--- src/rtl/fetch_stage.sv ---
// IF stage of the 5-stage MIPS pipeline: PC register, next-PC selection and fetch address.
// Branches and jumps are resolved from the ID-stage instruction with delay-slot semantics.
module fetch_stage #(
    parameter logic [31:0] RESET_PC = 32'h0000_3000,
    parameter logic [31:0] IM_BASE  = 32'h0000_3000,
    parameter logic [31:0] IM_SIZE  = 32'h0000_4000
) (
    input  logic        clk,
    input  logic        reset,
    input  logic        IF_EN,
    input  logic [31:0] instr_D,
    input  logic [31:0] a_PC_D,
    input  logic [31:0] rs_val_D,
    input  logic [31:0] rt_val_D,
    input  logic [31:0] i_inst_rdata,
    output logic [31:0] i_inst_addr,
    output logic [31:0] instr_I,
    output logic [31:0] a_PC_I,
    output logic        redirect_D,
    output logic        adel_F
);

    localparam logic [5:0] OP_SPECIAL = 6'b000000;
    localparam logic [5:0] OP_REGIMM  = 6'b000001;
    localparam logic [5:0] OP_J       = 6'b000010;
    localparam logic [5:0] OP_JAL     = 6'b000011;
    localparam logic [5:0] OP_BEQ     = 6'b000100;
    localparam logic [5:0] OP_BNE     = 6'b000101;
    localparam logic [5:0] OP_BLEZ    = 6'b000110;
    localparam logic [5:0] OP_BGTZ    = 6'b000111;
    localparam logic [5:0] FN_JR      = 6'b001000;
    localparam logic [5:0] FN_JALR    = 6'b001001;
    localparam logic [4:0] RT_BLTZ    = 5'b00000;
    localparam logic [4:0] RT_BGEZ    = 5'b00001;

    logic [31:0] r_pc;

    logic [5:0]  w_op;
    logic [4:0]  w_rt;
    logic [5:0]  w_funct;
    logic [31:0] w_imm_sext;
    logic [31:0] w_pc_plus4;
    logic [31:0] w_pc_d_plus4;
    logic [31:0] w_br_target;
    logic [31:0] w_j_target;
    logic [31:0] w_im_end;
    logic signed [31:0] w_rs_s;
    logic        w_br_taken;
    logic        w_is_j;
    logic        w_is_jr;
    logic [31:0] w_npc;

    assign w_op         = instr_D[31:26];
    assign w_rt         = instr_D[20:16];
    assign w_funct      = instr_D[5:0];
    assign w_imm_sext   = {{16{instr_D[15]}}, instr_D[15:0]};
    assign w_pc_plus4   = r_pc + 32'd4;
    assign w_pc_d_plus4 = a_PC_D + 32'd4;
    assign w_br_target  = w_pc_d_plus4 + {w_imm_sext[29:0], 2'b00};
    assign w_j_target   = {w_pc_d_plus4[31:28], instr_D[25:0], 2'b00};
    assign w_rs_s       = signed'(rs_val_D);

    always_comb begin
        w_br_taken = 1'b0;
        unique case (w_op)
            OP_BEQ:    w_br_taken = (rs_val_D == rt_val_D);
            OP_BNE:    w_br_taken = (rs_val_D != rt_val_D);
            OP_BLEZ:   w_br_taken = (w_rs_s <= 0);
            OP_BGTZ:   w_br_taken = (w_rs_s > 0);
            OP_REGIMM: begin
                if (w_rt == RT_BLTZ) begin
                    w_br_taken = (w_rs_s < 0);
                end else if (w_rt == RT_BGEZ) begin
                    w_br_taken = (w_rs_s >= 0);
                end
            end
            default:   w_br_taken = 1'b0;
        endcase
    end

    assign w_is_j  = (w_op == OP_J) || (w_op == OP_JAL);
    assign w_is_jr = (w_op == OP_SPECIAL) && ((w_funct == FN_JR) || (w_funct == FN_JALR));

    always_comb begin
        w_npc = w_pc_plus4;
        if (w_br_taken) begin
            w_npc = w_br_target;
        end else if (w_is_j) begin
            w_npc = w_j_target;
        end else if (w_is_jr) begin
            // jr target is taken verbatim; misalignment surfaces later on adel_F
            w_npc = rs_val_D;
        end
    end

    always_ff @(posedge clk or posedge reset) begin
        if (reset) begin
            r_pc <= RESET_PC;
        end else if (IF_EN) begin
            r_pc <= w_npc;
        end
    end

    assign w_im_end    = IM_BASE + IM_SIZE;
    assign i_inst_addr = r_pc;
    assign a_PC_I      = r_pc;
    assign instr_I     = i_inst_rdata;
    assign redirect_D  = w_br_taken || w_is_j || w_is_jr;
    assign adel_F      = (r_pc[1:0] != 2'b00) || (r_pc < IM_BASE) || (r_pc >= w_im_end);

endmodule
--- config.mk ---
export PLATFORM = asap7
export DESIGN_NAME = fetch_stage
export DESIGN_NICKNAME = d
export VERILOG_FILES = /design/src/rtl/fetch_stage.sv
export SDC_FILE = /design/constraint.sdc
export NUM_CORES = 1
export LEC_CHECK = 0
export BUFFER_PORTS_ARGS = -buffer_cell BUFx2_ASAP7_75t_R
export CORE_AREA = 1 1 18.6 18.8
export CORNER = WC
export CTS_CLUSTER_SIZE = 14
export DETAILED_ROUTE_END_ITERATION = 10
export DIE_AREA = 0 0 19.6 19.8
export HOLD_SLACK_MARGIN = 10.0
export PLACE_DENSITY = 0.64
export SYNTH_ARGS = -nofsm -noshare
export SYNTH_HDL_FRONTEND = slang
export SYNTH_SLANG_ARGS = --single-unit
--- constraint.sdc ---
# times in ps, capacitances in fF
create_clock -name clk -period 990 [get_ports clk]
set_input_delay 99 -clock clk [delete_from_list [all_inputs] [get_ports clk]]
set_output_delay 99 -clock clk [all_outputs]
set_load 10 [all_outputs]
* Word-level counts from Yosys, hierarchy flattened
Cells that the tools add are included.
Word-level totals: flip-flop bits (word level) 32, latch bits 0, RAM bits 0, ROM bits 0, bits of input ports 163, word-level logic and storage cells 38, memories 0
Cells by class: $add $sub $neg 3, multipliers 0, divide/modulo/power cells 0, order comparisons 6, equal/unequal tests 12, shift-type cells 0, multiplexer cells 6, bitwise logic cells 0, reduce and logical (&&, ||, !) cells 10
Operators by type and width (number):
- $mux 32 | 3
- $add 32x3->32 const B | 2
- $add 32x32->32 | 1
- $eq 32x32->1 | 1
- $ge 32x1->1 const B | 1
- $ge 32x15->1 const B | 1
- $gt 32x1->1 const B | 1
- $le 32x1->1 const B | 1
- $lt 32x1->1 const B | 1
- $lt 32x14->1 const B | 1
- $ne 32x32->1 | 1
- $eq 6x3->1 const B | 4
- $eq 6x2->1 const B | 2
- $eq 6x4->1 const B | 2
- $eq 6x1->1 const B | 1
- $logic_not 6->1 | 1
- $logic_or 1x1->1 | 6
- $eq 5x1->1 const B | 1
- $logic_not 5->1 | 1
- $pmux 1 s5 | 1
- $mux 1 | 2
- $reduce_bool 2->1 | 1
- $logic_and 1x1->1 | 1

* Longest topological paths before layout
Gate-level depths: netlist of run 1.
depth in word-level cells 6, mapped depth 16

* Least setup slack after synthesis of run 1
No wires, ideal clock.
path type input -> register, start input a_PC_D[2], end register r_pc[31], in the netlist a_PC_I[31], setup time 36.7 ps, arrival time 899.6 ps, data required time 953.3 ps, path slack 53.6 ps, cell stages on the path 15, path through BUFx2 -> XNOR2x2 -> FAx1 -> FAx1 -> INVx1 -> OA211x2 -> OR5x1 -> OA211x2 -> OA211x2 -> AO21x1 -> AO21x1 -> AO21x1 -> AO32x1 -> XNOR2x2 -> OA222x2
Between the ends: word-level cells in the longest chain between the ends 3, elaborated cells on any way between the ends 4, classes of those cells 2 x add/sub; 2 x mux
RTL lines:
- start: declaration | RTL line 12 | input logic [31:0] a_PC_D,
- $add 32x3->32 * | RTL line 58 | assign w_pc_d_plus4 = a_PC_D + 32'd4;
- $add 32x32->32 or $mux 32 (tied branches) | RTL line 59, 88
- $mux 32 * | RTL line 86 | if (w_br_taken) begin
- end signal: assignment | RTL line 100 | r_pc <= w_npc;
- end: declaration | RTL line 36 | logic [31:0] r_pc;
Mark *: on every way between the ends. The rest lies on a longest branch, timed or not. A chain may end at the register's enable or synchronous reset.

* Worst setup path after layout of run 1
start register r_pc[2], in the netlist a_PC_I[2], end register r_pc[30], in the netlist a_PC_I[30]
Between the ends: word-level cells in the longest chain between the ends 4
RTL lines:
- $add 32x3->32 | RTL line 57 | assign w_pc_plus4 = r_pc + 32'd4;
- $mux 32 | RTL line 90 | end else if (w_is_jr) begin
- $mux 32 | RTL line 88 | end else if (w_is_j) begin
- $mux 32 | RTL line 86
No other way between the ends.

==> impl_metrics.ini, run 1 <==
[placement]
port-buffer-count = 196
dp_hpwl_um = 2410
place_congestion = 0.589

[logic_synthesis]
synth_area_leaders = XNOR2x2 (12%), DFFASRHQNx1 (11%), BUFx2 (8.7%)
yosys.area.top_type = XNOR2x2
synth_seq_cells = 32
netlist_area_um2 = 106
ys_seq_area_share_pct = 11.4
synth.lib_cells_used.distinct = 41
ys_dominant_reg_cell = DFFASRHQNx1
yosysWarnings = 1
synth_top_area_share_pct = 11.7
syn_avg_cell_area_um2 = 0.113
synth_cells = 938
ys_async_sr_fraction_pct = 100

[sta]
fin_skew_ps = 6.40
fin_crit_ps = 881
final_hold_viol_count = 0
slew_violations = 0
rsz0062_at_grt = false
max_slew_margin_pct = 21.4
setup_violations = 0
tns_ps = 0
tightest_slew_ps = 251
fin_crit_sh_pct = 89.0
max_freq_mhz = 1130

[critical_path]
r2r_cells = 11
required_ps = 1038
worst-setup-path-type = flip-flop to flip-flop
worstReg2RegStart = a_PC_I[2]
cp-start-kind = flip-flop
endpoint = a_PC_I[30]
cp_max_fo = 7
worstSetupStartpoint = a_PC_I[2]
cp-end-kind = flip-flop
r2r_slack_ps = 109
crit_arrival_ps = 929
timing.rr.end = a_PC_I[30]

[clock_network]
cts.htree.levels = 2
cts-resized-gates = 0
postCtsSetupBuffers = 0
cts-root-buf = BUFx4
clock_latency_ps = 81
holdBufCountCts = 0
cts_buffers = 5
clk_pin_slew_ps = 37
cts_buffer_depth = 2
cts_tree = built
clock-sinks = 32

[final_layout]
largest_reg_flops = 32
n_antenna_cell = 0
drive_gt1_share_pct = 47.3
fin_util_pct = 38.3
final_common_cell = BUFx2
finalNetCount = 1224
areaGrowthSynthToFinish_pct = 11.3
most-common-layout-cells = BUFx2 (207), AO21x1 (84), XNOR2x2 (77)

[routing]
route.m4.wl_um = 322
via_per_inst = 7.74
route.vias.total = 9212
drt_iter0_markers = 212
dr.pass1.iters = 4
wirelength_um = 2870
drc = 0
dr_wl_m3_um = 1280
wl_per_cell_um = 2.41
ant_nets = 0
m2_length_um = 1150

[global_route]
grt_pass1_vias = 8035
grt-ovfl-total = 0
grt_pass1_wl_um = 4300
grt_use_total_pct = 8.63
grt_max_degree = 38

[flow_run]
cap_violations = 0

[min_path]
hold_class = primary input to asynchronous set/reset pin

[die]
die_width_um = 19.6
ios = 261
rows = 65
initial_core_util_pct = 34.4
fp.dieH_um = 19.8
core_region_area_um2 = 308
die_area_um2 = 388

[power]
clkPwrFrac_pct = 7.5
seq_power_share_pct = 19.1
power_frac_comb_pct = 73.4
netSwitchingFraction_pct = 52.4
cellPowerDensity_nw_per_um2 = 2320
ir_drop_mv = 0.865
p_sw_uw = 144
intPower_uw = 129
cellLeakagePower_nw = 1230

[status]
status = complete, no violations
-- metal layers --
layer	track usage, %	up-vias	part of all wire [%]
M7	0	-	0
M6	0.0813	0	0.035
M5	2.16	12	3.9
M4	2.62	145	11
M3	16.1	567	45
M2	21.1	4982	40
M1	-	3506	-
-- synth_stat cells, types with 2 or more instances --
cell and instances:
AND2x2 30, AND3x1 54, AND4x1 30, AND5x1 11
AO211x2 2, AO21x1 84, AO221x1 10, AO31x2 7
AO32x1 6, AOI211x1 10, AOI21x1 30, AOI22x1 7
BUFx2 126, DFFASRHQNx1 32, FAx1 2, INVx1 75
MAJx2 3, NAND2x1 49, NAND3x1 6, NOR2x1 22
OA211x2 51, OA21x2 26, OA222x2 4, OA22x2 4
OAI21x1 23, OR2x2 24, OR3x1 34, OR4x1 24
OR5x1 14, XNOR2x2 77, XOR2x2 51
-- per-stage QoR --
stage | setup WS, ps | power [mW] | cells | hold slack (ps) | instance area, um^2
5_1_grt | 88.8 | 0.283 | 1190 | 23.0 | 118
6_report | 109 | 0.274 | 1190 | 28.2 | 118
3_3_place_gp | 62.6 | 0.253 | 1182 | 91.8 | 117
2_1_floorplan | 53.6 | 0.231 | 969 | 85.2 | 107
4_1_cts | 113 | 0.275 | 1190 | 25.8 | 118
3_5_place_dp | 56.5 | 0.254 | 1182 | 94.5 | 117
-- cell families (layout without fill, tap and decap cells) --
| kind of cell | Yosys count | in the layout | synth area share [%] |
|---|---|---|---|
| simple gates | 299 | 299 | 26.6 |
| compound gates | 271 | 271 | 29.9 |
| other cells | 1 | 32 | 0.0413 |
| flops | 32 | 32 | 11.4 |
| fa+ha+maj | 5 | 5 | 0.757 |
| xor+xnor | 129 | 129 | 19.5 |
| buf+inv | 201 | 292 | 11.8 |
-- cell type report --
cell class,instances,area (um^2)
clock buffer,5,0.510
clock inverter,3,0.277
sequential,32,12.1
multi-input combinational,704,81.4
timing repair buffer,209,15.3
inverter,75,3.30
tie,32,1.40
fill,1580,190
tap,130,3.79
-- worst max-delay path, cell delays in order (launching register included) --
cell,delay [ps]
DFFASRHQNx1,123
OR5x1,108
OR5x1,112
OR3x1,82
OR4x1,84
OR5x1,94
OR3x1,63
XNOR2x1,36
OA211x2,51
AO21x1,35
OA21x2,38
AOI22x1,20
-- power groups by stage --
stage / clock network, mW / logic (mW) / registers [mW]
4_1_cts: 0.0208 / 0.202 / 0.0523
3_3_place_gp: 0 / 0.201 / 0.0528
2_1_floorplan: 0 / 0.181 / 0.0502
3_5_place_dp: 0 / 0.201 / 0.0531
6_report: 0.0206 / 0.201 / 0.0523
5_1_grt: 0.0218 / 0.208 / 0.0532
-- how the worst min path moves through the flow --
stage / slack (ps) / end
2_1_floorplan: 85 / a_PC_I[0]
3_3_place_gp: 92 / a_PC_I[4]
3_5_place_dp: 94 / a_PC_I[4]
4_1_cts: 26 / a_PC_I[30]
5_1_grt: 23 / a_PC_I[30]
6_report: 28 / a_PC_I[26]
(Power assumes the default switching activity.)
==> inputs of run 2 (changes only) <==
--- a/constraint.sdc
+++ b/constraint.sdc
@@ -4,2 +4,2 @@
 set_output_delay 99 -clock clk [all_outputs]
-set_load 10 [all_outputs]
+set_load 2 [all_outputs]
==> impl_metrics.ini, run 2 (synthesis gave the netlist of run 1 again) <==
[final_layout]
fin_util_pct = 38.3
design_area_um2 = 118
final_common_cell = BUFx2
drive_gt1_share_pct = 47.2
areaGrowthSynthToFinish_pct = 11.4
n_antenna_cell = 0
largest_reg_flops = 32
finalNetCount = 1223
finalNonFillerCells = 1189
most-common-layout-cells = BUFx2 (205), AO21x1 (84), XNOR2x2 (77)

[sta]
fin_crit_sh_pct = 89.8
setup_violations = 0
slew_violations = 0
fin_skew_ps = 6.65
final_hold_viol_count = 0
tns_ps = 0
max_freq_mhz = 1130
rsz0062_at_grt = false
hold_slack_ps = 26.1
fin_crit_ps = 889
max_slew_margin_pct = 31.8
tightest_slew_ps = 218

[routing]
via_per_inst = 7.82
dr.pass1.iters = 4
drc = 0
ant_nets = 0
route.vias.total = 9294
wirelength_um = 2880
m2_length_um = 1160
wl_per_cell_um = 2.42
route.m4.wl_um = 328
dr_wl_m3_um = 1260
drt_iter0_markers = 218

[clock_network]
clock-sinks = 32
postCtsSetupBuffers = 0
cts-resized-gates = 0
holdBufCountCts = 0
cts_buffers = 5
cts.htree.levels = 2
clk_pin_slew_ps = 37
cts_tree = built
cts-root-buf = BUFx4
cts_buffer_depth = 2
clock_latency_ps = 81

[critical_path]
timing.rr.end = a_PC_I[30]
r2r_slack_ps = 101
worstReg2RegStart = a_PC_I[2]
cp-end-kind = flip-flop
worst-setup-path-type = flip-flop to flip-flop
r2r_cells = 11
cp-start-kind = flip-flop
required_ps = 1036
crit_arrival_ps = 934
cp_max_fo = 7

[placement]
dpl.cell_count = 1181
dpl_cell_area_um2 = 117
port-buffer-count = 196
place_congestion = 0.579
dp_hpwl_um = 2400

[die]
die_width_um = 19.6
ios = 261
fp.dieH_um = 19.8
initial_core_util_pct = 34.4
die_area_um2 = 388
rows = 65
core_region_area_um2 = 308

[global_route]
grt_pass1_vias = 8107
grt_use_total_pct = 8.68
grt_max_degree = 44
grt-ovfl-total = 0
grt_pass1_wl_um = 4370

[power]
cellLeakagePower_nw = 1230
ir_drop_mv = 0.432
cellPowerDensity_nw_per_um2 = 1880

[flow_run]
cap_violations = 0

[status]
status = complete, no violations

[min_path]
hold_class = primary input to asynchronous set/reset pin
[run 2: cell types whose count changed in the layout (fill, tap and decap cells not counted)]
| cell | delta |
|---|---|
| BUFx2 | -2 |
| BUFx10 | +1 |
| BUFx3 | +1 |
| INVx6 | -1 |
[run 2: layout make-up]
class / count / area, um^2
clock inverters: 2 / 0.160
tie cells: 32 / 1.40
repair buffers: 208 / 15.2
well taps: 130 / 3.79
flip-flops and latches: 32 / 12.1
fillers: 1622 / 190
multi-input cells: 704 / 81.4
inverters: 75 / 3.30
clock buffers: 6 / 0.714
[run 2: critical path: stages (launching register included)]
cell and delay [ps]:
DFFASRHQNx1 122, OR5x1 108, OR5x1 113, OR3x1 82, OR4x1 85, OR5x1 96
OR3x1 64, XNOR2x1 37, OA211x2 51, AO21x1 35, OA21x2 39, AOI22x1 21
[run 2: how the worst max path moves through the flow]
stage	end	depth (start not counted)	slack (ps)	from
after CTS	a_PC_I[30]	11	107	a_PC_I[2]
final	a_PC_I[30]	11	101	a_PC_I[2]
after detailed placement	a_PC_I[31]	15	53	a_PC_D[2]
after global placement	a_PC_I[31]	15	62	a_PC_D[2]
after floorplan	a_PC_I[31]	15	55	a_PC_D[2]
after global routing	a_PC_I[30]	11	77	a_PC_I[2]
[run 2: routing by layer]
layer / global-route usage (%) / part of all wire, %
M6: 0.0813 / 0.035
M4: 2.45 / 11
M2: 21.3 / 40
M7: 0 / 0
M5: 2.30 / 4.5
M3: 16.2 / 44
[run 2: stage by stage]
step	power [mW]	worst slack [ps]
3_3_place_gp	0.200	62.2
3_5_place_dp	0.201	52.6
4_1_cts	0.223	107
5_1_grt	0.231	76.7
6_report	0.222	101
2_1_floorplan	0.172	54.6
[run 2: where the power goes]
part,internal [mW],switching [mW]
Clock,0.0112,0.0114
Combinational,0.0804,0.0659
Sequential,0.0397,0.0125
Total,0.131,0.0898
==> inputs of run 3 (changes only) <==
Clock period 990 ps to 930 ps, I/O delays scaled along.
==> impl_metrics.ini, run 3 (synthesis gave the netlist of run 1 again) <==
[sta]
max_slew_margin_pct = 25.9
max_freq_mhz = 1180
hold_slack_ps = 21.6
fin_skew_ps = 4.82
final_hold_viol_count = 0
slew_violations = 0
fin_crit_ps = 848
rsz0062_at_grt = false
tns_ps = 0
fin_crit_sh_pct = 91.2
tightest_slew_ps = 237
setup_violations = 0

[power]
intPower_uw = 139
power_frac_comb_pct = 66.5
netSwitchingFraction_pct = 40.7
cellPowerDensity_nw_per_um2 = 2000
seq_power_share_pct = 23.5
clkPwrFrac_pct = 10.0
ir_drop_mv = 0.558
cellLeakagePower_nw = 1240
p_sw_uw = 96.4

[routing]
ant_nets = 0
dr_wl_m3_um = 1290
drt_iter0_markers = 224
m2_length_um = 1170
dr.pass1.iters = 4
route.vias.total = 9228
via_per_inst = 7.72
wl_per_cell_um = 2.41
top_layer = M6
wirelength_um = 2880
drc = 0
route.m4.wl_um = 314

[critical_path]
cp-end-kind = flip-flop
cpMaxStageDelayCell = DFFASRHQNx1
worst-setup-path-type = flip-flop to flip-flop
crit_arrival_ps = 895
crit_top_cell = OR5x1
cp-start-kind = flip-flop
worstPathCellList = OR5x1, OR5x1, OR3x1, OR4x1, OR5x1, OR3x1, XNOR2x1, OA211x2, AO21x1, OA21x2, AOI22x1
cp_max_fo = 6
required_ps = 977
critPathMaxStageDelay_ps = 124

[placement]
place_congestion = 0.576
dp_hpwl_um = 2420
dpl.cell_count = 1188
port-buffer-count = 196

[min_path]
hold_class = primary input to asynchronous set/reset pin

[clock_network]
cts_buffers = 5
clock-sinks = 32
cts.htree.levels = 2
holdBufCountCts = 0
cts_tree = built
cts-resized-gates = 0
clk_pin_slew_ps = 34
cts-root-buf = BUFx4
cts_buffer_depth = 2
postCtsSetupBuffers = 0
clock_latency_ps = 81

[final_layout]
areaGrowthSynthToFinish_pct = 11.8
n_fill_cell = 1607
finalNetCount = 1230
n_antenna_cell = 0
final_common_cell = BUFx2
drive_gt1_share_pct = 47.6
finalNonFillerCells = 1196
largest_reg_flops = 32
most-common-layout-cells = BUFx2 (214), AO21x1 (84), XNOR2x2 (77)

[die]
core_region_area_um2 = 308
fp.dieH_um = 19.8
rows = 65
die_width_um = 19.6
ios = 261
die_area_um2 = 388
initial_core_util_pct = 34.4

[global_route]
grt_pass1_vias = 8072
grt_pass1_wl_um = 4310
grt-ovfl-total = 0
grt_max_degree = 27
grt_use_total_pct = 8.66

[status]
status = complete, no violations

[flow_run]
cap_violations = 0
[run 3: changes by cell type in the layout (fill, tap and decap cells not counted)]
| cell | change |
|---|---|
| INVx4 | +1 |
| INVx3 | -1 |
| BUFx8 | +1 |
| BUFx3 | -2 |
| BUFx10 | -1 |
| BUFx2 | +9 |
[run 3: worst max-delay path: cells and delay by family (launching register included)]
family,cells,cell delay [ps]
and+or+nand+nor,6,508
AOI/OAI and AO/OA,4,143
DFF,1,124
xor gates and xnor gates,1,36
[run 3: worst paths after layout]
path | to | slack (ps) | start | cells past startpoint
setup / recovery | a_PC_I[30] | 82 | a_PC_I[5] | 11
hold / removal | a_PC_I[30] | 22 | reset | 2
setup reg to reg | a_PC_I[30] | 82 | a_PC_I[5] | 11
hold reg to reg | a_PC_I[0] | 94 | a_PC_I[0] | 1
max in group asynchronous | a_PC_I[12] | 734 | reset | 3
min in group clk | a_PC_I[27] | 72 | instr_D[25] | 4
[run 3: per-layer routing]
layer | GRT usage, % | vias up
M3 | 16.5 | 548
M5 | 2.19 | 12
M7 | 0 | -
M2 | 20.9 | 5004
M1 | - | 3518
M6 | 0.0813 | 0
M4 | 2.61 | 146
[run 3: layout make-up]
cell class | instances | area, um^2 | area share (%)
multi-input combinational | 704 | 81.4 | 68.6
inverter | 75 | 3.30 | 2.78
tie | 32 | 1.40 | 1.18
sequential | 32 | 12.1 | 10.2
clock buffer | 6 | 0.685 | 0.578
tap | 130 | 3.79 | 3.20
timing repair buffer | 215 | 15.7 | 13.2
clock inverter | 2 | 0.175 | 0.148
[run 3: metrics by stage]
stage               power [mW]  cell area (um^2)  util (%)  setup slack (ps)
floorplan                0.183               107         -             0.595
global placement         0.213               118      38.2              37.4
detailed placement       0.214               118      38.2              28.6
CTS                      0.238               119      38.5              82.6
global route             0.246               119      38.5              65.0
finish                   0.237               119      38.5              81.6
[run 3: power by group through the flow]
stage               Clock [mW]  Sequential [mW]  Combinational, mW
floorplan                    0           0.0534              0.130
global placement             0           0.0561              0.157
detailed placement           0           0.0565              0.158
CTS                     0.0237           0.0556              0.158
global route            0.0247           0.0567              0.165
finish                  0.0237           0.0558              0.158
